This design was run with modified .lib files in place of the original ASAP7 PDK's. Gate delays, capacitances and power were changed (see the excerpt below), so these are not the results of the original ASAP7. The PDK's .lef, .gds and wire RC files are unchanged.

**config.mk**
```make
export PLATFORM = asap7
export DESIGN_NAME = load_store_unit_flat
export DESIGN_NICKNAME = d
export VERILOG_FILES = /design/src/rtl/load_store_unit_if.sv /design/src/rtl/load_store_unit.sv /design/src/flat_wrapper.sv
export SDC_FILE = /design/constraint.sdc
export NUM_CORES = 1
export LEC_CHECK = 0
export BC_NLDM_LIB_FILES = /design/modified/asap7sc7p5t_AO_RVT_FF_nldm_211120.lib /design/modified/asap7sc7p5t_INVBUF_RVT_FF_nldm_220122.lib /design/modified/asap7sc7p5t_OA_RVT_FF_nldm_211120.lib /design/modified/asap7sc7p5t_SIMPLE_RVT_FF_nldm_211120.lib /design/modified/asap7sc7p5t_SEQ_RVT_FF_nldm_220123.lib
export BUFFER_PORTS_ARGS = -buffer_cell BUFx2_ASAP7_75t_R
export CELL_PAD_IN_SITES_DETAIL_PLACEMENT = 0
export CELL_PAD_IN_SITES_GLOBAL_PLACEMENT = 1
export CORE_ASPECT_RATIO = 0.9
export CORE_MARGIN = 2.5
export CORE_UTILIZATION = 30
export CORNER = BC
export CTS_BUF_LIST = BUFx8_ASAP7_75t_R
export DETAILED_ROUTE_END_ITERATION = 10
export PLACE_DENSITY_LB_ADDON = 0.1
export RECOVER_POWER = 50
export SETUP_SLACK_MARGIN = 50.0
export SYNTH_ARGS = -nofsm -noshare
export SYNTH_HDL_FRONTEND = slang
export SYNTH_SLANG_ARGS = --single-unit
```
**constraint.sdc**
```tcl
# times in ps, capacitances in fF
create_clock -name clk -period 130 [get_ports clk]
set_input_delay 19.5 -clock clk [delete_from_list [all_inputs] [get_ports clk]]
set_output_delay 19.5 -clock clk [all_outputs]
set_load 5 [all_outputs]
```
**src/rtl/load_store_unit_if.sv**
```systemverilog
// Bundle of exec-side request/response signals and the data-memory port of the
// load/store unit.
//   slave  : the LSU view (takes requests and mem responses, drives stall,
//            resp_*, fault_* and mem_*)
//   master : the environment view (exec stage plus memory), the mirror image
interface load_store_unit_if;
    // exec -> LSU request
    logic        req_valid;
    logic        req_load;
    logic [2:0]  req_funct3;
    logic [31:0] req_addr;
    logic [31:0] req_wdata;
    // LSU -> exec/writeback
    logic        stall;
    logic        resp_valid;
    logic [31:0] resp_rdata;
    logic        fault_access;
    logic        fault_timeout;
    // LSU <-> data memory
    logic        mem_req;
    logic        mem_we;
    logic [31:0] mem_addr;
    logic [3:0]  mem_wstrb;
    logic [31:0] mem_wdata;
    logic [31:0] mem_rdata;
    logic        mem_ready;

    modport slave (
        input  req_valid, req_load, req_funct3, req_addr, req_wdata,
        input  mem_rdata, mem_ready,
        output stall, resp_valid, resp_rdata, fault_access, fault_timeout,
        output mem_req, mem_we, mem_addr, mem_wstrb, mem_wdata
    );

    modport master (
        output req_valid, req_load, req_funct3, req_addr, req_wdata,
        output mem_rdata, mem_ready,
        input  stall, resp_valid, resp_rdata, fault_access, fault_timeout,
        input  mem_req, mem_we, mem_addr, mem_wstrb, mem_wdata
    );
endinterface

```
**src/rtl/load_store_unit.sv**
```systemverilog
// RV32I load/store unit: accepts one memory access from exec, checks funct3
// and alignment, drives a word-addressed memory port with byte strobes, and
// returns sign/zero-extended load data. Stalls the core while busy.
// Ports:
//   clk, reset : core clock, synchronous active-high reset
//   bus        : load_store_unit_if.slave (request, response, faults, mem port)
// Parameter:
//   TIMEOUT    : cycles mem_req is held without mem_ready before abort (1..255)
module load_store_unit #(
    parameter int unsigned TIMEOUT = 255
) (
    input logic              clk,
    input logic              reset,
    load_store_unit_if.slave bus
);

    localparam int unsigned CNT_W = 8;
    localparam logic [CNT_W-1:0] CNT_LAST = CNT_W'(TIMEOUT - 1);

    typedef enum logic [1:0] {IDLE, BUSY, RESP, FAULT} state_t;

    state_t           state_q, state_d;
    logic [CNT_W-1:0] cnt_q, cnt_d;
    logic [2:0]       f3_q, f3_d;
    logic             load_q, load_d;
    logic [1:0]       addr_lo_q, addr_lo_d;

    logic        mem_req_q, mem_req_d;
    logic        mem_we_q, mem_we_d;
    logic [31:0] mem_addr_q, mem_addr_d;
    logic [3:0]  mem_wstrb_q, mem_wstrb_d;
    logic [31:0] mem_wdata_q, mem_wdata_d;
    logic        resp_valid_q, resp_valid_d;
    logic [31:0] resp_rdata_q, resp_rdata_d;
    logic        fault_access_q, fault_access_d;
    logic        fault_timeout_q, fault_timeout_d;

    logic        f3_ok;
    logic        aligned;
    logic [3:0]  st_strb;
    logic [31:0] st_wdata;
    logic [7:0]  ld_byte;
    logic [15:0] ld_half;
    logic [31:0] ld_data;

    // Request decode: funct3 legality, alignment, store lane placement.
    always_comb begin
        f3_ok    = 1'b0;
        aligned  = 1'b0;
        st_strb  = 4'b0000;
        st_wdata = 32'h0;
        case (bus.req_funct3)
            3'b000: begin
                f3_ok    = 1'b1;
                aligned  = 1'b1;
                st_strb  = 4'b0001 << bus.req_addr[1:0];
                st_wdata = {4{bus.req_wdata[7:0]}};
            end
            3'b001: begin
                f3_ok    = 1'b1;
                aligned  = ~bus.req_addr[0];
                st_strb  = bus.req_addr[1] ? 4'b1100 : 4'b0011;
                st_wdata = {2{bus.req_wdata[15:0]}};
            end
            3'b010: begin
                f3_ok    = 1'b1;
                aligned  = (bus.req_addr[1:0] == 2'b00);
                st_strb  = 4'b1111;
                st_wdata = bus.req_wdata;
            end
            3'b100: begin
                f3_ok   = bus.req_load;
                aligned = 1'b1;
            end
            3'b101: begin
                f3_ok   = bus.req_load;
                aligned = ~bus.req_addr[0];
            end
            default: ;
        endcase
    end

    // Load lane extraction and extension from the latched funct3/offset.
    always_comb begin
        case (addr_lo_q)
            2'd0:    ld_byte = bus.mem_rdata[7:0];
            2'd1:    ld_byte = bus.mem_rdata[15:8];
            2'd2:    ld_byte = bus.mem_rdata[23:16];
            default: ld_byte = bus.mem_rdata[31:24];
        endcase
        ld_half = addr_lo_q[1] ? bus.mem_rdata[31:16] : bus.mem_rdata[15:0];
        case (f3_q)
            3'b000:  ld_data = {{24{ld_byte[7]}}, ld_byte};
            3'b100:  ld_data = {24'h0, ld_byte};
            3'b001:  ld_data = {{16{ld_half[15]}}, ld_half};
            3'b101:  ld_data = {16'h0, ld_half};
            default: ld_data = bus.mem_rdata;
        endcase
    end

    // Next-state and registered-output logic.
    always_comb begin
        state_d         = state_q;
        cnt_d           = cnt_q;
        f3_d            = f3_q;
        load_d          = load_q;
        addr_lo_d       = addr_lo_q;
        mem_req_d       = mem_req_q;
        mem_we_d        = mem_we_q;
        mem_addr_d      = mem_addr_q;
        mem_wstrb_d     = mem_wstrb_q;
        mem_wdata_d     = mem_wdata_q;
        resp_valid_d    = 1'b0;
        resp_rdata_d    = resp_rdata_q;
        fault_access_d  = 1'b0;
        fault_timeout_d = 1'b0;

        case (state_q)
            IDLE: begin
                if (bus.req_valid) begin
                    if (!(f3_ok && aligned)) begin
                        fault_access_d = 1'b1;
                        state_d        = FAULT;
                    end else begin
                        state_d     = BUSY;
                        cnt_d       = '0;
                        f3_d        = bus.req_funct3;
                        load_d      = bus.req_load;
                        addr_lo_d   = bus.req_addr[1:0];
                        mem_req_d   = 1'b1;
                        mem_we_d    = ~bus.req_load;
                        mem_addr_d  = {bus.req_addr[31:2], 2'b00};
                        mem_wstrb_d = bus.req_load ? 4'b0000 : st_strb;
                        mem_wdata_d = bus.req_load ? 32'h0 : st_wdata;
                    end
                end
            end
            BUSY: begin
                // mem_ready wins over the timeout on the last allowed cycle.
                if (bus.mem_ready) begin
                    mem_req_d    = 1'b0;
                    resp_valid_d = 1'b1;
                    resp_rdata_d = load_q ? ld_data : 32'h0;
                    state_d      = RESP;
                end else if (cnt_q == CNT_LAST) begin
                    mem_req_d       = 1'b0;
                    fault_timeout_d = 1'b1;
                    state_d         = FAULT;
                end else begin
                    cnt_d = cnt_q + CNT_W'(1);
                end
            end
            RESP:    state_d = IDLE;
            FAULT:   state_d = IDLE;
            default: state_d = IDLE;
        endcase
    end

    // State and output registers.
    always_ff @(posedge clk) begin
        if (reset) begin
            state_q         <= IDLE;
            cnt_q           <= '0;
            f3_q            <= 3'b000;
            load_q          <= 1'b0;
            addr_lo_q       <= 2'b00;
            mem_req_q       <= 1'b0;
            mem_we_q        <= 1'b0;
            mem_addr_q      <= 32'h0;
            mem_wstrb_q     <= 4'b0000;
            mem_wdata_q     <= 32'h0;
            resp_valid_q    <= 1'b0;
            resp_rdata_q    <= 32'h0;
            fault_access_q  <= 1'b0;
            fault_timeout_q <= 1'b0;
        end else begin
            state_q         <= state_d;
            cnt_q           <= cnt_d;
            f3_q            <= f3_d;
            load_q          <= load_d;
            addr_lo_q       <= addr_lo_d;
            mem_req_q       <= mem_req_d;
            mem_we_q        <= mem_we_d;
            mem_addr_q      <= mem_addr_d;
            mem_wstrb_q     <= mem_wstrb_d;
            mem_wdata_q     <= mem_wdata_d;
            resp_valid_q    <= resp_valid_d;
            resp_rdata_q    <= resp_rdata_d;
            fault_access_q  <= fault_access_d;
            fault_timeout_q <= fault_timeout_d;
        end
    end

    // stall is combinational so the core is held in the request cycle itself.
    assign bus.stall         = ((state_q == IDLE) && bus.req_valid) || (state_q == BUSY);
    assign bus.mem_req       = mem_req_q;
    assign bus.mem_we        = mem_we_q;
    assign bus.mem_addr      = mem_addr_q;
    assign bus.mem_wstrb     = mem_wstrb_q;
    assign bus.mem_wdata     = mem_wdata_q;
    assign bus.resp_valid    = resp_valid_q;
    assign bus.resp_rdata    = resp_rdata_q;
    assign bus.fault_access  = fault_access_q;
    assign bus.fault_timeout = fault_timeout_q;

endmodule

```
**src/flat_wrapper.sv**
```systemverilog
// flat-port wrapper written by rule: the top's interface ports become plain ports
module load_store_unit_flat 
#(
    parameter int unsigned TIMEOUT = 255
)
  (clk, reset, bus_req_valid, bus_req_load, bus_req_funct3, bus_req_addr, bus_req_wdata, bus_mem_rdata, bus_mem_ready, bus_stall, bus_resp_valid, bus_resp_rdata, bus_fault_access, bus_fault_timeout, bus_mem_req, bus_mem_we, bus_mem_addr, bus_mem_wstrb, bus_mem_wdata);
  load_store_unit_if bus_i ();
  input logic clk;
  input logic reset;
  input wire logic [$bits(bus_i.req_valid)-1:0] bus_req_valid;
  input wire logic [$bits(bus_i.req_load)-1:0] bus_req_load;
  input wire logic [$bits(bus_i.req_funct3)-1:0] bus_req_funct3;
  input wire logic [$bits(bus_i.req_addr)-1:0] bus_req_addr;
  input wire logic [$bits(bus_i.req_wdata)-1:0] bus_req_wdata;
  input wire logic [$bits(bus_i.mem_rdata)-1:0] bus_mem_rdata;
  input wire logic [$bits(bus_i.mem_ready)-1:0] bus_mem_ready;
  output wire logic [$bits(bus_i.stall)-1:0] bus_stall;
  output wire logic [$bits(bus_i.resp_valid)-1:0] bus_resp_valid;
  output wire logic [$bits(bus_i.resp_rdata)-1:0] bus_resp_rdata;
  output wire logic [$bits(bus_i.fault_access)-1:0] bus_fault_access;
  output wire logic [$bits(bus_i.fault_timeout)-1:0] bus_fault_timeout;
  output wire logic [$bits(bus_i.mem_req)-1:0] bus_mem_req;
  output wire logic [$bits(bus_i.mem_we)-1:0] bus_mem_we;
  output wire logic [$bits(bus_i.mem_addr)-1:0] bus_mem_addr;
  output wire logic [$bits(bus_i.mem_wstrb)-1:0] bus_mem_wstrb;
  output wire logic [$bits(bus_i.mem_wdata)-1:0] bus_mem_wdata;
  assign bus_i.req_valid = bus_req_valid;
  assign bus_i.req_load = bus_req_load;
  assign bus_i.req_funct3 = bus_req_funct3;
  assign bus_i.req_addr = bus_req_addr;
  assign bus_i.req_wdata = bus_req_wdata;
  assign bus_i.mem_rdata = bus_mem_rdata;
  assign bus_i.mem_ready = bus_mem_ready;
  assign bus_stall = bus_i.stall;
  assign bus_resp_valid = bus_i.resp_valid;
  assign bus_resp_rdata = bus_i.resp_rdata;
  assign bus_fault_access = bus_i.fault_access;
  assign bus_fault_timeout = bus_i.fault_timeout;
  assign bus_mem_req = bus_i.mem_req;
  assign bus_mem_we = bus_i.mem_we;
  assign bus_mem_addr = bus_i.mem_addr;
  assign bus_mem_wstrb = bus_i.mem_wstrb;
  assign bus_mem_wdata = bus_i.mem_wdata;
  load_store_unit #(.TIMEOUT(TIMEOUT)) u_core (.clk(clk), .reset(reset), .bus(bus_i));
endmodule
```
**asap7_excerpts/config.mk**
```make
# From asap7/config.mk (excerpt)
# The design's config.mk overrides what is set with ?=.
export DONT_USE_CELLS          = *x1p*_ASAP7* *xp*_ASAP7*
export DONT_USE_CELLS          += SDF* ICG*
export IO_PLACER_H             ?= M4
export IO_PLACER_V             ?= M5
export MIN_ROUTING_LAYER       ?= M2
export MIN_CLK_ROUTING_LAYER   ?= M4
export MAX_ROUTING_LAYER       ?= M7
```
**asap7_excerpts/tech.lef**
```lef
# From asap7/lef/asap7_tech_1x_201209.lef (excerpt)
LAYER M2
  TYPE ROUTING ;
  DIRECTION HORIZONTAL ;
  WIDTH 0.018 ;
  PITCH 0.045 0.036 ;
END M2
LAYER M3
  TYPE ROUTING ;
  DIRECTION VERTICAL ;
  PITCH 0.036 ;
  WIDTH 0.018 ;
END M3
LAYER M4
  TYPE ROUTING ;
  DIRECTION HORIZONTAL ;
  PITCH 0.048 ;
  WIDTH 0.024 ;
END M4
LAYER M5
  TYPE ROUTING ;
  DIRECTION VERTICAL ;
  PITCH 0.048 ;
  WIDTH 0.024 ;
END M5
LAYER M6
  TYPE ROUTING ;
  DIRECTION HORIZONTAL ;
  PITCH 0.064 ;
  WIDTH 0.032 ;
END M6
LAYER M7
  TYPE ROUTING ;
  DIRECTION VERTICAL ;
  PITCH 0.064 ;
  WIDTH 0.032 ;
  TYPE ROUTING ;
  DIRECTION VERTICAL ;
END M7
# From asap7/lef/asap7sc7p5t_28_R_1x_220121a.lef (excerpt)
SITE asap7sc7p5t
  CLASS CORE ;
  SIZE 0.054 BY 0.270 ;
END asap7sc7p5t
```
**asap7_excerpts/setRC.tcl**
```tcl
# From asap7/setRC.tcl (excerpt)
# Resistance in kohm and capacitance in fF, per um of wire. Final timing uses extracted values instead.
set_layer_rc -layer M2 -resistance 4.62311E-02 -capacitance 1.84542E-01
set_layer_rc -layer M3 -resistance 3.63251E-02 -capacitance 1.53955E-01
set_layer_rc -layer M4 -resistance 2.03083E-02 -capacitance 1.89434E-01
set_layer_rc -layer M5 -resistance 1.93005E-02 -capacitance 1.71593E-01
set_layer_rc -layer M6 -resistance 1.18619E-02 -capacitance 1.76146E-01
set_layer_rc -layer M7 -resistance 1.25311E-02 -capacitance 1.47030E-01
set_wire_rc -signal -resistance 3.23151E-02 -capacitance 1.73323E-01
set_wire_rc -clock -resistance 5.13971E-02 -capacitance 1.44549E-01
```
**asap7_excerpts/modified/cells.lib**
```liberty
/* Modified .lib (not the original ASAP7 values) */
/* An excerpt, not the whole library; the values are the modified ones that the flow read. Cells:
   for some kinds of gate, the type with the most total area after synthesis (run 1). Some cells of
   the worst setup path after layout (run 1) are included. Delay tables are given for some arcs of
   that path, cut to the rows and columns near its slews and loads. Of an arc's conditions, only
   those that set its delay on the path are kept. Further tables are examples, with their first few
   index points only. All files have the units and conditions of the first. Everything else is left
   out. */
/* /design/modified/asap7sc7p5t_AO_RVT_FF_nldm_211120.lib (modified) */
library (asap7sc7p5t_AO_RVT_FF_nldm_211120) {
  delay_model : table_lookup;
  capacitive_load_unit (1,ff);
  leakage_power_unit : "1pW";
  time_unit : "1ps";
  voltage_unit : "1V";
  nom_voltage : 0.77;
  lu_table_template (delay_template_7x7_x1) {
    variable_1 : input_net_transition;
    variable_2 : total_output_net_capacitance;
  }
  cell (AO21x1_ASAP7_75t_R) {
    area : 0.08748;
    leakage_power () {
      value : 113.181;
    }
    pin (Y) {
      direction : output;
      function : "(A1 * A2) + (B)";
      timing () {
        related_pin : "A1";
        timing_sense : positive_unate;
        timing_type : combinational;
        cell_rise (delay_template_7x7_x1) {
          index_1 ("5, 10, 20");
          index_2 ("0.72, 1.44, 2.88");
          values ( \
            "7.3833, 8.74536, 11.185", \
            "7.90902, 9.2733, 11.7097", \
            "8.77944, 10.1687, 12.631" \
          );
        }
      }
    }
    pin (A1) {
      direction : input;
      capacitance : 0.719209;
      rise_capacitance : 0.719209;
      fall_capacitance : 0.709453;
    }
    pin (A2) {
      direction : input;
      capacitance : 0.735641;
      rise_capacitance : 0.735641;
      fall_capacitance : 0.735441;
    }
    pin (B) {
      direction : input;
      capacitance : 0.735977;
      rise_capacitance : 0.727109;
      fall_capacitance : 0.735977;
    }
  }
}
/* /design/modified/asap7sc7p5t_INVBUF_RVT_FF_nldm_220122.lib (modified) */
library (asap7sc7p5t_INVBUF_RVT_FF_nldm_211120) {
  lu_table_template (delay_template_7x7_x1) {
    variable_1 : input_net_transition;
    variable_2 : total_output_net_capacitance;
  }
  power_lut_template (power_template_7x7_x1) {
    variable_1 : input_transition_time;
    variable_2 : total_output_net_capacitance;
  }
  cell (BUFx2_ASAP7_75t_R) {
    area : 0.0729;
    leakage_power () {
      value : 82.6297;
    }
    pin (Y) {
      direction : output;
      function : "A";
    }
    pin (A) {
      direction : input;
      capacitance : 0.582812;
      rise_capacitance : 0.582812;
      fall_capacitance : 0.582473;
    }
  }
  cell (BUFx6f_ASAP7_75t_R) {
    area : 0.1458;
    pin (Y) {
      direction : output;
      function : "A";
      timing () {
        related_pin : "A";
        timing_sense : positive_unate;
        timing_type : combinational;
        cell_fall (delay_template_7x7_x1) {
          index_1 ("20, 40");
          index_2 ("5.76, 11.52");
          values ( \
            "13.3827, 15.3883", \
            "16.7166, 18.8152" \
          );
        }
      }
    }
    pin (A) {
      direction : input;
      capacitance : 1.34649;
      rise_capacitance : 1.34649;
      fall_capacitance : 1.34292;
    }
  }
  cell (INVx1_ASAP7_75t_R) {
    area : 0.04374;
    leakage_power () {
      value : 41.7487;
    }
    pin (Y) {
      direction : output;
      function : "!A";
      internal_power () {
        related_pin : "A";
        rise_power (power_template_7x7_x1) {
          index_1 ("5, 10");
          index_2 ("0.72, 1.44, 2.88");
          values ( \
            "0.149869, 0.154352, 0.158029", \
            "0.144299, 0.146996, 0.149726" \
          );
        }
      }
    }
    pin (A) {
      direction : input;
      capacitance : 0.765762;
      rise_capacitance : 0.765719;
      fall_capacitance : 0.765762;
    }
  }
  cell (INVx3_ASAP7_75t_R) {
    area : 0.0729;
    pin (Y) {
      direction : output;
      function : "!A";
      timing () {
        related_pin : "A";
        timing_sense : negative_unate;
        timing_type : combinational;
        cell_fall (delay_template_7x7_x1) {
          index_1 ("5, 10");
          index_2 ("2.88, 5.76");
          values ( \
            "3.97118, 5.70796", \
            "4.98463, 6.92918" \
          );
        }
      }
    }
    pin (A) {
      direction : input;
      capacitance : 2.19458;
      rise_capacitance : 2.19371;
      fall_capacitance : 2.19458;
    }
  }
}
/* /design/modified/asap7sc7p5t_OA_RVT_FF_nldm_211120.lib (modified) */
library (asap7sc7p5t_OA_RVT_FF_nldm_211120) {
  lu_table_template (delay_template_7x7_x1) {
    variable_1 : input_net_transition;
    variable_2 : total_output_net_capacitance;
  }
  power_lut_template (power_template_7x7_x1) {
    variable_1 : input_transition_time;
    variable_2 : total_output_net_capacitance;
  }
  cell (OA211x2_ASAP7_75t_R) {
    area : 0.11664;
    leakage_power () {
      value : 151.621;
    }
    pin (Y) {
      direction : output;
      function : "(A1 * B * C) + (A2 * B * C)";
      timing () {
        related_pin : "B";
        timing_sense : positive_unate;
        timing_type : combinational;
        when : "(A1 * A2 * C)";
        cell_fall (delay_template_7x7_x1) {
          index_1 ("5, 10");
          index_2 ("1.44, 2.88, 5.76");
          values ( \
            "18.6668, 20.7684, 24.1067", \
            "19.8228, 21.922, 25.268" \
          );
        }
      }
      internal_power () {
        related_pin : "C";
        when : "(!A1 * A2 * B)";
        rise_power (power_template_7x7_x1) {
          index_1 ("5, 10");
          index_2 ("1.44, 2.88");
          values ( \
            "0.263639, 0.270531", \
            "0.261195, 0.267853" \
          );
        }
      }
    }
    pin (A1) {
      direction : input;
      capacitance : 0.568224;
      rise_capacitance : 0.563471;
      fall_capacitance : 0.568224;
    }
    pin (A2) {
      direction : input;
      capacitance : 0.59894;
      rise_capacitance : 0.59857;
      fall_capacitance : 0.59894;
    }
    pin (B) {
      direction : input;
      capacitance : 0.458868;
      rise_capacitance : 0.458868;
      fall_capacitance : 0.451806;
    }
    pin (C) {
      direction : input;
      capacitance : 0.469624;
      rise_capacitance : 0.469624;
      fall_capacitance : 0.461099;
    }
  }
}
/* /design/modified/asap7sc7p5t_SIMPLE_RVT_FF_nldm_211120.lib (modified) */
library (asap7sc7p5t_SIMPLE_RVT_FF_nldm_250407) {
  lu_table_template (delay_template_7x7) {
    variable_1 : input_net_transition;
    variable_2 : total_output_net_capacitance;
  }
  cell (AND2x2_ASAP7_75t_R) {
    area : 0.08748;
    cell_leakage_power : 118.806;
    leakage_power () {
      value : 118.806;
    }
    pin (Y) {
      direction : output;
      function : "(A * B)";
    }
    pin (A) {
      direction : input;
      capacitance : 0.678632;
      rise_capacitance : 0.678632;
      fall_capacitance : 0.665083;
    }
    pin (B) {
      direction : input;
      capacitance : 0.692413;
      rise_capacitance : 0.691367;
      fall_capacitance : 0.692413;
    }
  }
  cell (AND3x4_ASAP7_75t_R) {
    area : 0.20412;
    pin (Y) {
      direction : output;
      function : "(A * B * C)";
      timing () {
        related_pin : "C";
        timing_sense : positive_unate;
        timing_type : combinational;
        cell_rise (delay_template_7x7) {
          index_1 ("5, 10");
          index_2 ("2.88, 5.76");
          values ( \
            "16.843, 19.2351", \
            "17.5429, 19.9355" \
          );
        }
      }
    }
    pin (A) {
      direction : input;
      capacitance : 1.30231;
      rise_capacitance : 1.29988;
      fall_capacitance : 1.30231;
    }
    pin (B) {
      direction : input;
      capacitance : 1.24885;
      rise_capacitance : 1.24885;
      fall_capacitance : 1.21012;
    }
    pin (C) {
      direction : input;
      capacitance : 1.29143;
      rise_capacitance : 1.29143;
      fall_capacitance : 1.25136;
    }
  }
  cell (NAND2x1_ASAP7_75t_R) {
    area : 0.08748;
    cell_leakage_power : 105.153;
    leakage_power () {
      value : 105.153;
    }
    pin (Y) {
      direction : output;
      function : "(!A) + (!B)";
      timing () {
        related_pin : "A";
        timing_sense : negative_unate;
        timing_type : combinational;
        cell_rise (delay_template_7x7) {
          index_1 ("5, 10");
          index_2 ("0.72, 1.44, 2.88");
          values ( \
            "6.9019, 8.68391, 12.1479", \
            "8.36064, 10.1533, 13.6409" \
          );
        }
      }
    }
    pin (A) {
      direction : input;
      capacitance : 1.14372;
      rise_capacitance : 1.14372;
      fall_capacitance : 1.10803;
    }
    pin (B) {
      direction : input;
      capacitance : 1.14538;
      rise_capacitance : 1.14368;
      fall_capacitance : 1.14538;
    }
  }
  cell (NOR2x1_ASAP7_75t_R) {
    area : 0.08748;
    cell_leakage_power : 42.2031;
    leakage_power () {
      value : 42.2031;
    }
    pin (Y) {
      direction : output;
      function : "(!A * !B)";
      timing () {
        related_pin : "A";
        timing_sense : negative_unate;
        timing_type : combinational;
        cell_rise (delay_template_7x7) {
          index_1 ("5, 10, 20");
          index_2 ("0.72, 1.44");
          values ( \
            "5.83477, 7.45926", \
            "6.88282, 8.55916", \
            "8.23304, 10.2317" \
          );
        }
      }
    }
    pin (A) {
      direction : input;
      capacitance : 1.10033;
      rise_capacitance : 1.06328;
      fall_capacitance : 1.10033;
    }
    pin (B) {
      direction : input;
      capacitance : 1.11523;
      rise_capacitance : 1.11523;
      fall_capacitance : 1.11325;
    }
  }
  cell (OR2x2_ASAP7_75t_R) {
    area : 0.08748;
    pin (Y) {
      direction : output;
      function : "(A) + (B)";
      timing () {
        related_pin : "B";
        timing_sense : positive_unate;
        timing_type : combinational;
        cell_fall (delay_template_7x7) {
          index_1 ("5, 10");
          index_2 ("1.44, 2.88");
          values ( \
            "11.033, 12.6972", \
            "12.0467, 13.7138" \
          );
        }
      }
    }
    pin (A) {
      direction : input;
      capacitance : 0.694684;
      rise_capacitance : 0.679428;
      fall_capacitance : 0.694684;
    }
    pin (B) {
      direction : input;
      capacitance : 0.692171;
      rise_capacitance : 0.692171;
      fall_capacitance : 0.69148;
    }
  }
  cell (OR3x1_ASAP7_75t_R) {
    area : 0.08748;
    cell_leakage_power : 63.3418;
    leakage_power () {
      value : 63.3418;
    }
    pin (Y) {
      direction : output;
      function : "(A) + (B) + (C)";
    }
    pin (A) {
      direction : input;
      capacitance : 0.790971;
      rise_capacitance : 0.790971;
      fall_capacitance : 0.789485;
    }
    pin (B) {
      direction : input;
      capacitance : 0.741956;
      rise_capacitance : 0.727767;
      fall_capacitance : 0.741956;
    }
    pin (C) {
      direction : input;
      capacitance : 0.781984;
      rise_capacitance : 0.766127;
      fall_capacitance : 0.781984;
    }
  }
  cell (TIELOx1_ASAP7_75t_R) {
    area : 0.04374;
    cell_leakage_power : 1.88943;
    leakage_power () {
      value : 1.88943;
    }
    pin (L) {
      direction : output;
      function : "0";
    }
  }
  cell (XOR2x2_ASAP7_75t_R) {
    area : 0.16038;
    cell_leakage_power : 152.988;
    leakage_power () {
      value : 152.988;
    }
    pin (Y) {
      direction : output;
      function : "(A * !B) + (!A * B)";
      timing () {
        related_pin : "A";
        timing_sense : non_unate;
        timing_type : combinational;
        cell_rise (delay_template_7x7) {
          index_1 ("5, 10, 20");
          index_2 ("1.44, 2.88, 5.76");
          values ( \
            "18.7767, 20.8782, 24.4554", \
            "19.9694, 22.0742, 25.6508", \
            "22.0438, 24.1503, 27.7291" \
          );
        }
      }
    }
    pin (A) {
      direction : input;
      capacitance : 1.09541;
      rise_capacitance : 1.01059;
      fall_capacitance : 1.09541;
    }
    pin (B) {
      direction : input;
      capacitance : 1.18991;
      rise_capacitance : 1.18991;
      fall_capacitance : 1.18272;
    }
  }
}
/* /design/modified/asap7sc7p5t_SEQ_RVT_FF_nldm_220123.lib (modified) */
library (asap7sc7p5t_SEQ_RVT_FF_nldm_220123) {
  lu_table_template (delay_template_7x7) {
    variable_1 : input_net_transition;
    variable_2 : total_output_net_capacitance;
  }
  power_lut_template (passive_power_template_7x1) {
    variable_1 : input_transition_time;
  }
  cell (DFFHQNx1_ASAP7_75t_R) {
    area : 0.2916;
    leakage_power () {
      value : 143.163;
    }
    pin (QN) {
      direction : output;
      function : "IQN";
      timing () {
        related_pin : "CLK";
        timing_sense : non_unate;
        timing_type : rising_edge;
        cell_rise (delay_template_7x7) {
          index_1 ("5, 10, 20");
          index_2 ("0.72, 1.44, 2.88");
          values ( \
            "29.3668, 32.265, 37.0036", \
            "30.7352, 33.5988, 38.3428", \
            "32.9658, 35.8657, 40.6035" \
          );
        }
      }
    }
    pin (CLK) {
      direction : input;
      capacitance : 0.568991;
      rise_capacitance : 0.564019;
      fall_capacitance : 0.568991;
      internal_power () {
        when : "(!D * !QN)";
        fall_power (passive_power_template_7x1) {
          index_1 ("5, 10");
          values ( \
            "0.627747, 0.62268" \
          );
        }
      }
    }
    pin (D) {
      direction : input;
      capacitance : 0.677272;
      rise_capacitance : 0.677272;
      fall_capacitance : 0.674989;
    }
    ff (IQN,IQNN) {
      clocked_on : "CLK";
      next_state : "!D";
    }
  }
}
```
# results with the modified .lib
## After elaboration in Yosys (flattened, before gate mapping)

Cells that the tools add are included.

- Mux-type cells: 29
- Reduce and logical (&&, ||, !) cells: 22
- Bitwise operators: 5
- Eq/ne operators: 18
- $add $sub $neg: 1
- Shifts and indexed selects: 1

Operators with widths:

| kind | number |
|---|---|
| $pmux W32 S4 | 1 |
| $pmux W32 S3 | 1 |
| $mux W32 | 2 |
| $mux W8 | 4 |
| $pmux W8 S3 | 1 |
| $mux W16 | 1 |
| $pmux W8 S2 | 1 |
| $eq A3 B3 Y1 const B | 4 |
| $pmux W4 S3 | 1 |
| $reduce_or A2 Y1 | 5 |
| $reduce_or A3 Y1 | 3 |
| $add A8 B1 Y8 const B | 1 |
| $eq A8 B8 Y1 const B | 1 |
| $mux W2 | 4 |
| $mux W4 | 2 |
| $mux W1 | 7 |
| $eq A2 B2 Y1 const B | 3 |
| $eq A3 B1 Y1 const B | 2 |
| $logic_not A2 Y1 | 3 |
| $logic_not A3 Y1 | 2 |
| $ne A2 B2 Y1 const B | 3 |
| $pmux W2 S3 | 1 |
| $not A1 Y1 | 5 |
| $reduce_and A5 Y1 | 1 |
| other kinds (13) | 17 |

- Bits of input ports: 104
- Bits in registers: 119

## Logic depth before layout (Yosys ltp)

Gate-level depths: netlist (run 1).

- Word-level depth: 7
- Gate-level depth with buffers: 8
- Gate-level depth less buffers: 5

## Least setup slack after synthesis (run 1)

OpenSTA, ideal clock, no wires.

- Kind: register to register
- Start: reg u_core.addr_lo_q[1]
- End: reg u_core.resp_rdata_q[1], in the netlist u_core.bus.resp_rdata[1]
- Period minus slack after synthesis: 140.5 ps
- Stages on the path, launching flop included: 7
- Path slack: -10.5 ps
- Data required time: 117.0 ps
- Buffers on the path: 3
- Data arrival time: 127.5 ps
- Path through: DFFHQNx1 -> BUFx3 -> BUFx2 -> BUFx2 -> OA21x2 -> AO221x1 -> AO32x1

- Cells in the longest elaborated chain, start to end: 4
- Elaborated cells on any way between the ends: 7
- Those cells by class: 2 x eq/ne; 4 x mux; 1 x reduce/logical

RTL lines:

| element | line | text |
|---|---|---|
| from (decl) | load_store_unit.sv:26 | `logic [1:0] addr_lo_q, addr_lo_d;` |
| from (signal assigned) | load_store_unit.sv:181 | `addr_lo_q <= addr_lo_d;` |
| $eq A2 B2 Y1 (tied with other cells) | load_store_unit.sv:85 | `case (addr_lo_q)` |
| $pmux W8 S3 | load_store_unit.sv:85 |  |
| $pmux W32 S4 * | load_store_unit.sv:92 | `case (f3_q)` |
| $mux W32 * | load_store_unit.sv:143 | `resp_rdata_d = load_q ? ld_data : 32'h0;` |
| to (signal assigned) | load_store_unit.sv:188 | `resp_rdata_q <= resp_rdata_d;` |
| to (decl) | load_store_unit.sv:34 | `logic [31:0] resp_rdata_q, resp_rdata_d;` |

Every way passes the cells marked *; elsewhere a longest branch is shown, timed or not.
A chain may end at the register's enable or synchronous reset.

## Final worst setup path (run 1)

- Start: reg u_core.state_q[0]
- End: reg u_core.mem_addr_q[6], in the netlist u_core.bus.mem_addr[6]

- Cells in the longest elaborated chain, start to end: 2

RTL lines:

| element | line | text |
|---|---|---|
| from (decl) | load_store_unit.sv:22 | `state_t state_q, state_d;` |
| from (signal assigned) | load_store_unit.sv:177 | `state_q <= state_d;` |
| $logic_not A2 Y1 | load_store_unit.sv:118 | `case (state_q)` |
| $reduce_and A3 Y1 (no source line) | - |  |
| to (signal assigned) | load_store_unit.sv:184 | `mem_addr_q <= mem_addr_d;` |
| to (decl) | load_store_unit.sv:30 | `logic [31:0] mem_addr_q, mem_addr_d;` |

No other way between the ends.

## The excerpt's cells in the synthesized netlist (run 1)

Cells by type:

| library cell | number | total area (µm²) |
|---|---|---|
| DFFHQNx1 | 119 | 34.700 |
| OA211x2 | 54 | 6.299 |
| INVx1 | 132 | 5.774 |
| NAND2x1 | 64 | 5.599 |
| AO21x1 | 53 | 4.636 |
| OR3x1 | 41 | 3.587 |
| BUFx2 | 48 | 3.499 |
| AND2x2 | 39 | 3.412 |
| OR2x2 | 33 | 2.887 |
| NOR2x1 | 14 | 1.225 |
| BUFx6f | 5 | 0.729 |
| XOR2x2 | 1 | 0.160 |
| TIELOx1 | 1 | 0.044 |
| other types (23) | 203 | 24.742 |
| all cells | 807 | 97.292 |

## Worst setup path after layout (run 1), arc by arc

Extracted parasitics: loads include the wires, and delays are computed at the effective capacitance, not at the whole load.

- Kind: register to register
- Clock arrival at the launching flip-flop: 34.9 ps

Arcs:

| library cell | arc | edges | input wire delay (ps) | input transition (ps) | fanout | load capacitance (fF) | cell delay (ps) |
|---|---|---|---|---|---|---|---|
| DFFHQNx1 | CLK->QN | rise->rise | 0.0 | 9.6 | 2 | 1.59 | 34.0 |
| BUFx3 | A->Y | rise->rise | 0.1 | 15.9 | 1 | 1.46 | 10.9 |
| AND3x4 | C->Y | rise->rise | 0.1 | 4.9 | 2 | 3.22 | 17.0 |
| INVx3 | A->Y | rise->fall | 0.4 | 9.1 | 3 | 3.73 | 5.2 |
| AO21x2 | B->Y | fall->fall | 0.4 | 7.0 | 8 | 15.18 | 18.7 |
| BUFx6f | A->Y | fall->fall | 5.0 | 31.8 | 8 | 7.30 | 15.6 |
| OR2x2 | B->Y | fall->fall | 0.7 | 8.3 | 1 | 0.52 | 10.6 |
| OA211x2 | B->Y | fall->fall | 0.0 | 3.8 | 1 | 0.70 | 17.3 |

- Data arrival time: 171.0 ps
- Data required time: 160.8 ps
- Path slack: -10.2 ps

# results with the modified .lib
==> key figures, run 1 <==
Global routing
  • Global route overflow: 0
  • First-pass GRT wire length: 4730 microns
  • All-Layer GR Usage: 0.0717
  • Largest net degree at the start of global routing: 38
  • Vias in the first global route: 8072

Floorplan
  • Die ar.: 530 sq um
  • Die Y-Extent: 22.1 microns
  • # rows: 62
  • Total core area: 316 sq um
  • Initial Utilization: 0.308
  • Die extent in x: 24.0 microns
  • Ports: 210

CTS
  • Clock Tree Root: BUFx8
  • H-tree levels: 4
  • Max clock buf depth: 2
  • # clock sinks: 119
  • Clk slew on worst S/H paths: 11 ps
  • CTS Buf Count: 17
  • CTS tree: built
  • Clock Latency Late Sink: 35 ps

Drt
  • Residual DRC: 0
  • Routed Antenna Nets: 0
  • DRT Wirelength: 3320 microns
  • M4 routed WL: 388 microns
  • 1st-iter DRT viols: 149
  • M2 Routed Length: 1360 microns
  • M3 wire len: 1370 microns
  • Vias: 8782
  • Avg WL per Cell: 2.50 microns
  • DR vias/cell: 6.62
  • First-pass DRT Iterations: 4

Yosys
  • Ys async rst share: 0
  • Synthesized flop and latch total: 119
  • Seq/Total Area, Yosys: 0.357
  • Synthesized instance count: 807
  • Cell Area, Synth: 97.3 sq um
  • Ys flop type: DFFHQNx1
  • Count of yosys warnings during synthesis: 1
  • Synth unique cells: 36
  • Syn Area/Cell: 0.121 sq um

Critical path
  • CP Max Fanout: 8
  • WP data required: 161 ps
  • Critical Path Sink Type: flip-flop
  • Arrival time worst endpoint: 171 ps
  • Startpoint types: flip-flop
  • Critical path type: flip-flop to flip-flop

Finish
  • Fraction of layout cells with a size suffix above 1: 0.554
  • Post-route cell area: 141 sq um
  • P&R area growth vs syn: 44.6%
  • Fin util: 0.445
  • Commonest non-fill, non-tap cells in the layout: BUFx3, BUFx2, INVx1
  • Final nets: 1294
  • # diodes: 0
  • Commonest non-fill, non-tap cell in the layout: BUFx3

Timing
  • Min cycle time layout: 140 ps
  • RSZ-0062 raised after global routing: true
  • Final WS setup: -10.2 ps
  • Final worst path period share: 1.08
  • Rel. slew slack: 0.707
  • Final setup viols: 96
  • Skew final: 2.16 ps
  • Fmax: 7130 MHz
  • Worst slew pin tran: 93.9 ps
  • Pins over their slew limit: 0
  • Hold Vio Cnt, Final: 0

Place
  • DP Area: 121 sq um
  • Port-buffer cells: 207
  • Post-DP HPWL: 2470 microns
  • RD Place Congestion: 0.540
  • Pre-CTS setup slack: -6.14 ps

Power and ir drop
  • VDD IR max: 9190 uV
  • PnR Total Power: 4130 uW
  • Pwr per Cell Area: 29300 mW/mm^2
  • Pleak: 0.115 uW

Outcome
  • Outcome: complete, but fails checks
  • Failing checks: negative setup slack

Flow run
  • Max cap viols: 0

Min path
  • Hold crit path type: input port to flip-flop
layer usage:
layer	part of all wire	vias to the layer above	GRT usage
M1	-	3542	-
M2	0.41	4671	0.155
M3	0.41	438	0.121
M4	0.12	131	0.0468
M5	0.062	0	0.0321
M6	0	0	0
M7	0	-	0
worst paths after layout:
check,start,endpoint,slack (ps),cells past startpoint
hold reg to reg,u_core.bus.mem_wdata[16],u_core.bus.mem_wdata[16],33,1
setup / recovery,u_core.state_q[0],u_core.bus.mem_addr[6],-10,7
hold / removal,bus_mem_rdata[5],u_core.bus.resp_rdata[5],1,3
setup reg to reg,u_core.state_q[0],u_core.bus.mem_addr[6],-10,7
logic make-up after synthesis:
logic type                synth area share
DFF                                  0.357
AOI/OAI and AO/OA                    0.325
buffers and inverters                0.115
other                             0.000450
and+or+nand+nor                      0.201
xor gates and xnor gates           0.00165
state kept, by name, indices dropped and copies added, names as in the netlist, 2 cells and up:
name,cells
u_core.addr_lo_q,2
u_core.f3_q,3
u_core.bus.resp_rdata,32
u_core.state_q,2
u_core.bus.mem_wdata,32
u_core.bus.mem_addr,30
u_core.cnt_q,8
u_core.bus.mem_wstrb,4
critical path, cell delays in order, from the launching register on:
cell      delay (ps)
DFFHQNx1          34
BUFx3             11
AND3x4            17
INVx3              5
AO21x2            19
BUFx6f            16
OR2x2             11
OA211x2           17
cells in the mapped netlist, drive strengths merged, types with 3 or more instances:
cell type  number  area, sq um
AND3           17         1.49
AO221          11         1.60
AND4            3        0.321
AO32           20         2.33
OR3            41         3.59
BUF            66         5.45
AOI21          31         3.62
NOR2           14         1.22
NAND2          64         5.60
AO21           55         4.84
OR2            33         2.89
OAI22           5        0.729
AOI211         10         1.75
OA21           36         3.67
OA211          54         6.30
OR4             6        0.627
AND2           39         3.41
DFFHQN        119         34.7
OA222           4        0.700
INV           132         5.77
AOI22          28         4.08
AO22            9         1.18
timing repair:
item | CTS | global route
hold buffers | 18 | 3
cloned | 3 | 10
setup endpoints to repair | 223 | 223
endpoints found under the hold margin | 26 | 3
pin swaps | 63 | 24
resized for setup | 143 | 47
setup buffers | 50 | 40
power breakdown:
group          internal, uW  switching, uW  total, uW  leakage, uW
Combinational           682            570       1250       0.0922
Sequential             1260           21.6       1280       0.0186
Clock                   889            705       1590      0.00377
Total                  2830           1300       4130        0.115
layout make-up:
class	instances	area (sq um)
clock buffer	18	3.15
sequential	119	34.7
fill	1818	176
timing repair buffer	426	37.9
tap	124	3.62
tie	2	0.0875
multi-input combinational	492	53.9
clock inverter	14	1.43
inverter	132	5.92
through the flow:
step	cells	TNS [ps]	hold WS, ps
floorplan	808	-198	21.2
global placement	1171	-186	30.2
detailed placement	1171	-188	30.3
CTS	1274	-442	0.0540
global route	1327	-893	-0.0408
finish	1327	-539	1.27
Note: power is estimated with default switching activity, not from simulation.
==> inputs of run 2 (changes only) <==
- BUFFER_PORTS_ARGS: -buffer_cell BUFx2_ASAP7_75t_R -> default
- DONT_BUFFER_PORTS: default -> 1
- clock period: 130 -> 180 ps (I/O delays scaled with it)
# results with the modified .lib
==> run 2 against run 1 <==
The run ends with negative hold slack unresolved; combinational power shrank 46%; critical path type unchanged; die area is the same; flip-flop and latch count is the same; count of clock-buffer cells in the layout shrank 1; via count shrank 11%; total power shrank 34%; largest power group unchanged; first-iteration DRC count grew 28%; critical endpoint is now u_core.bus.mem_wdata[11]; sequential share of layout area grew 5.6 points.
==> key figures, run 2 (synthesis results as in run 1) <==
Outcome
  • Outcome: complete, but fails checks
  • Failing checks: negative hold slack

Power and ir drop
  • Net Sw Power: 873 uW
  • VDD IR max: 8210 uV
  • Pwr per Cell Area: 23800 mW/mm^2
  • Pleak: 0.0908 uW
  • Clk pwr share: 0.411
  • Comb pwr share: 0.249
  • P_int: 1860 uW
  • Sequential power share: 0.340
  • Sw Ratio: 0.319

Finish
  • Register area: 34.8 sq um
  • Post-route cell area: 115 sq um
  • Commonest non-fill, non-tap cells in the layout: INVx1, DFFHQNx1, OA211x2
  • P&R area growth vs syn: 18.3%
  • Fillcell total: 1561
  • Commonest non-fill, non-tap cell in the layout: INVx1
  • Footprint of the multi-input gates: 53.6 sq um
  • Fraction of layout cells with a size suffix above 1: 0.406
  • # diodes: 0
  • Final nets: 988

Place
  • Port-buffer cells: 0
  • RD Place Congestion: 0.552
  • Post-DP HPWL: 2320 microns
  • DP Area: 98.6 sq um

CTS
  • Max clock buf depth: 2
  • Clock Tree Root: BUFx8
  • CTS Buf Count: 17
  • Clk slew on worst S/H paths: 12 ps
  • Clock Latency Late Sink: 36 ps
  • CTS tree: built
  • # clock sinks: 119
  • H-tree levels: 4

Drt
  • DRT Wirelength: 3260 microns
  • 1st-iter DRT viols: 191
  • First-pass DRT Iterations: 4
  • Vias: 7801
  • Avg WL per Cell: 3.19 microns
  • Residual DRC: 0
  • DR vias/cell: 7.64
  • Routed Antenna Nets: 0

Min path
  • Hold crit path type: input port to flip-flop
  • WHS Endpoint: u_core.bus.mem_wdata[17]
  • Beginning of the worst hold path: reset
  • Hold Path Depth: 1

Timing
  • Final worst path period share: 0.822
  • Hold Vio Cnt, Final: 15
  • Post-route setup TNS: 0 ps
  • Min cycle time layout: 148 ps
  • Skew final: 2.54 ps
  • Rel. slew slack: 0.742
  • Fin Hold WS: -12.5 ps
  • Fmax: 6760 MHz
  • Pins over their slew limit: 0
  • Final setup viols: 0
  • Worst slew pin tran: 82.6 ps
  • RSZ-0062 raised after global routing: true

Global routing
  • GR Layer Usage M2: 0.129
  • Global route overflow: 0
  • GRT M3 Usage: 0.125
  • Gr busiest metal: M2
  • Largest net degree at the start of global routing: 47
  • M4 usage: 0.0624
  • First-pass GRT wire length: 4560 microns
  • Vias in the first global route: 7154
  • All-Layer GR Usage: 0.0708

Critical path
  • Slowest stage cell, crit path: DFFHQNx1
  • Reg2reg setup slack: 32 ps
  • FF-to-FF End: u_core.bus.mem_wdata[11]
  • Cell Chain, Critical Path: BUFx2, AND3x4, INVx2, AO21x2, BUFx2, BUFx2, BUFx2, NAND2x1, AOI21x1
  • Arrival time worst endpoint: 182 ps
  • Critical path type: flip-flop to flip-flop
  • R2r worst-path depth: 9
  • WP data required: 214 ps
  • Crit path largest cell delay: 33 ps
  • CP most frequent cell: BUFx2
  • Startpoint types: flip-flop
  • FF-to-FF Start: u_core.state_q[0]
  • CP Max Fanout: 5
  • Critical Path Sink Type: flip-flop

Floorplan
  • Ports: 210
  • Total core area: 316 sq um
  • Initial Utilization: 0.308
  • Die ar.: 530 sq um
  • Die extent in x: 24.0 microns
  • # rows: 62
  • Die Y-Extent: 22.1 microns

Flow run
  • Max cap viols: 0
run 2: cell type report:
type	instances	area share
clock buffers	17	0.0258
clock inverters	15	0.0130
well taps	124	0.0314
flip-flops and latches	119	0.302
multi-input cells	491	0.466
tie cells	2	0.000760
repair buffers	121	0.110
inverters	132	0.0507
run 2: power groups by stage:
| stage | sequential, uW | combinational [uW] | clock (uW) |
|---|---|---|---|
| after floorplan | 949 | 541 | 0 |
| after global placement | 957 | 533 | 0 |
| after detailed placement | 956 | 535 | 0 |
| after CTS | 930 | 650 | 1150 |
| after global routing | 930 | 705 | 1170 |
| final | 930 | 681 | 1120 |
run 2: worst max path at each step:
| stage | endpoint | start | slack, ps | depth (start not counted) |
|---|---|---|---|---|
| after CTS | bus_stall | u_core.state_q[0] | 40 | 4 |
| after global routing | u_core.bus.mem_wdata[30] | u_core.state_q[0] | 28 | 9 |
| final | u_core.bus.mem_wdata[11] | u_core.state_q[0] | 32 | 9 |
| after floorplan | u_core.bus.resp_rdata[12] | u_core.addr_lo_q[0] | 42 | 7 |
| after detailed placement | u_core.bus.resp_rdata[13] | u_core.f3_q[0] | 28 | 5 |
| after global placement | u_core.bus.resp_rdata[11] | u_core.f3_q[0] | 29 | 5 |
run 2: per-layer routing:
metal	share of wire	wire length [microns]	vias up
M1	-	-	2928
M6	0	0	0
M3	0.42	1360	537
M7	0	0	-
M2	0.34	1120	4186
M4	0.16	523	150
M5	0.078	255	0
run 2: timing repair:
item / in CTS / in global routing
gates cloned: 10 / 3
endpoints found under the setup margin: 97 / 116
hold buffers: 27 / 9
pin swaps: 43 / 25
resized for setup: 70 / 33
setup buffers: 35 / 12
hold endpoints to repair: 64 / 37
run 2: worst max-delay path, delay by kind of cell (launching register included):
family / cells / cell delay (ps)
buffers and inverters: 5 / 65
AND/OR/NAND/NOR: 2 / 28
AO/OA/AOI/OAI: 2 / 17
flip-flops: 1 / 33
run 2: metrics by stage:
stage	setup slack [ps]	power, uW	cells	utilization	hold slack (ps)
floorplan	42.1	1490	808	-	28.1
global placement	28.6	1490	893	0.312	28.5
detailed placement	27.5	1490	893	0.312	29.5
CTS	39.9	2730	997	0.355	-10.7
global route	28.0	2810	1021	0.364	-13.9
finish	32.0	2740	1021	0.364	-12.5
==> inputs of run 3 (changes only) <==
- clock period: 180 -> 135 ps (I/O delays scaled with it)
# results with the modified .lib
==> run 3 against run 2 <==
First-iteration DRC count down 12%; the flow finishes with violations (negative setup slack); via count up 8.0%; count of clock-buffer cells in the layout up 1; wire length up 4.1%; total power up 41%; hold slack better by 14 ps; clock power up 38%; design area up 8.5%; critical endpoint is now u_core.bus.mem_wdata[19].
==> key figures, run 3 (synthesis results as in run 1) <==
Global routing
  • All-Layer GR Usage: 0.0731
  • Largest net degree at the start of global routing: 46
  • Vias in the first global route: 7733
  • First-pass GRT wire length: 4760 microns
  • Global route overflow: 0

CTS
  • Clk slew on worst S/H paths: 11 ps
  • Max clock buf depth: 2
  • Clock Latency Late Sink: 36 ps
  • Clock Tree Root: BUFx8
  • CTS tree: built
  • # clock sinks: 119
  • CTS Buf Count: 17
  • H-tree levels: 4

Place
  • Post-DP HPWL: 2400 microns
  • Placed insts: 933
  • RD Place Congestion: 0.558
  • Port-buffer cells: 0

Timing
  • Final setup viols: 65
  • Final WS setup: -6.75 ps
  • Pins over their slew limit: 0
  • Post-route setup TNS: -215 ps
  • Rel. slew slack: 0.527
  • Fmax: 7050 MHz
  • Min cycle time layout: 142 ps
  • Skew final: 2.66 ps
  • Hold Vio Cnt, Final: 0
  • RSZ-0062 raised after global routing: true
  • Worst slew pin tran: 151 ps
  • Fin Hold WS: 1.46 ps
  • Final worst path period share: 1.05

Power and ir drop
  • PnR Total Power: 3850 uW
  • VDD IR max: 8720 uV
  • Pwr per Cell Area: 30900 mW/mm^2
  • Pleak: 0.0990 uW

Floorplan
  • Die extent in x: 24.0 microns
  • Die Y-Extent: 22.1 microns
  • # rows: 62
  • Initial Utilization: 0.308
  • Total core area: 316 sq um
  • Die ar.: 530 sq um
  • Ports: 210

Critical path
  • WP data required: 161 ps
  • FF-to-FF Start: u_core.state_q[0]
  • Startpoint types: flip-flop
  • Critical path type: flip-flop to flip-flop
  • Critical Path Source: u_core.state_q[0]
  • Critical Path Sink Type: flip-flop
  • R2r worst-path depth: 8
  • Arrival time worst endpoint: 168 ps
  • CP Max Fanout: 8

Finish
  • Footprint of the multi-input gates: 53.2 sq um
  • Final nets: 1107
  • Fillcell total: 1562
  • # diodes: 0
  • Commonest non-fill, non-tap cell in the layout: BUFx2
  • P&R area growth vs syn: 28.3%
  • Register area: 34.7 sq um
  • Cell Count, Final, Fillers Out: 1139
  • Fraction of layout cells with a size suffix above 1: 0.516
  • Commonest non-fill, non-tap cells in the layout: BUFx2, DFFHQNx1, INVx1, BUFx3, OA211x2

Flow run
  • Max cap viols: 0

Outcome
  • Outcome: complete, but fails checks
  • Failing checks: negative setup slack

Drt
  • DRT Wirelength: 3390 microns
  • Residual DRC: 0
  • 1st-iter DRT viols: 169
  • Avg WL per Cell: 2.98 microns
  • DR vias/cell: 7.39
  • Routed Antenna Nets: 0
  • First-pass DRT Iterations: 4
  • Vias: 8422

Min path
  • Hold Path Depth: 4
  • Hold crit path type: input port to flip-flop
  • Beginning of the worst hold path: bus_req_wdata[0]
run 3: what timing repair did:
item / in CTS / in global routing
endpoints found under the hold margin: 108 / 2
pin swaps: 59 / 12
hold buffers: 120 / 2
setup endpoints to repair: 222 / 223
setup buffers: 31 / 10
cloned: 4 / 8
gates resized for setup: 143 / 23
run 3: worst paths after layout:
| path | end | slack (ps) |
|---|---|---|
| worst max-delay path | u_core.bus.mem_wdata[19] | -7 |
| worst min-delay path | u_core.bus.mem_wdata[24] | 1 |
| worst max register to register | u_core.bus.mem_wdata[19] | -7 |
| worst min register to register | u_core.bus.resp_rdata[10] | 40 |
run 3: layout make-up:
class / count / share of cell area
tie cells: 2 / 0.000701
flip-flops and latches: 119 / 0.278
multi-input cells: 492 / 0.426
well taps: 124 / 0.0290
clock buffers: 18 / 0.0252
clock inverters: 13 / 0.0113
repair buffers: 239 / 0.176
inverters: 132 / 0.0533
run 3: metrics by stage:
step | setup slack (ps) | utilization | instance area (sq um)
2_1_floorplan | -2.92 | - | 98.8
3_3_place_gp | -1.58 | 0.326 | 103
3_5_place_dp | -2.24 | 0.326 | 103
4_1_cts | -7.76 | 0.389 | 123
5_1_grt | -11.0 | 0.395 | 125
6_report | -6.75 | 0.395 | 125
run 3: where the power goes:
group / leakage (uW) / internal, uW / total [uW] / switching, uW
Combinational: 0.0766 / 552 / 1060 / 510
Clock: 0.00379 / 857 / 1550 / 695
Sequential: 0.0186 / 1210 / 1240 / 26.7
Total: 0.0990 / 2620 / 3850 / 1230
run 3: worst max-delay path, stage by stage (launching register included):
cell	delay (ps)
DFFHQNx1	35
BUFx3	11
AND3x2	19
INVx2	7
AO21x2	18
BUFx3	13
BUFx6f	10
BUFx12f	10
AOI211x1	6
run 3: per-layer routing:
metal / routed length, microns / up-vias / share of wire / global-route usage
M4: 473 / 152 / 0.14 / 0.0478
M3: 1510 / 592 / 0.44 / 0.138
M6: 0 / 0 / 0 / 0
M1: - / 3167 / - / -
M7: 0 / - / 0 / 0
M2: 1200 / 4511 / 0.35 / 0.144
M5: 211 / 0 / 0.062 / 0.0295
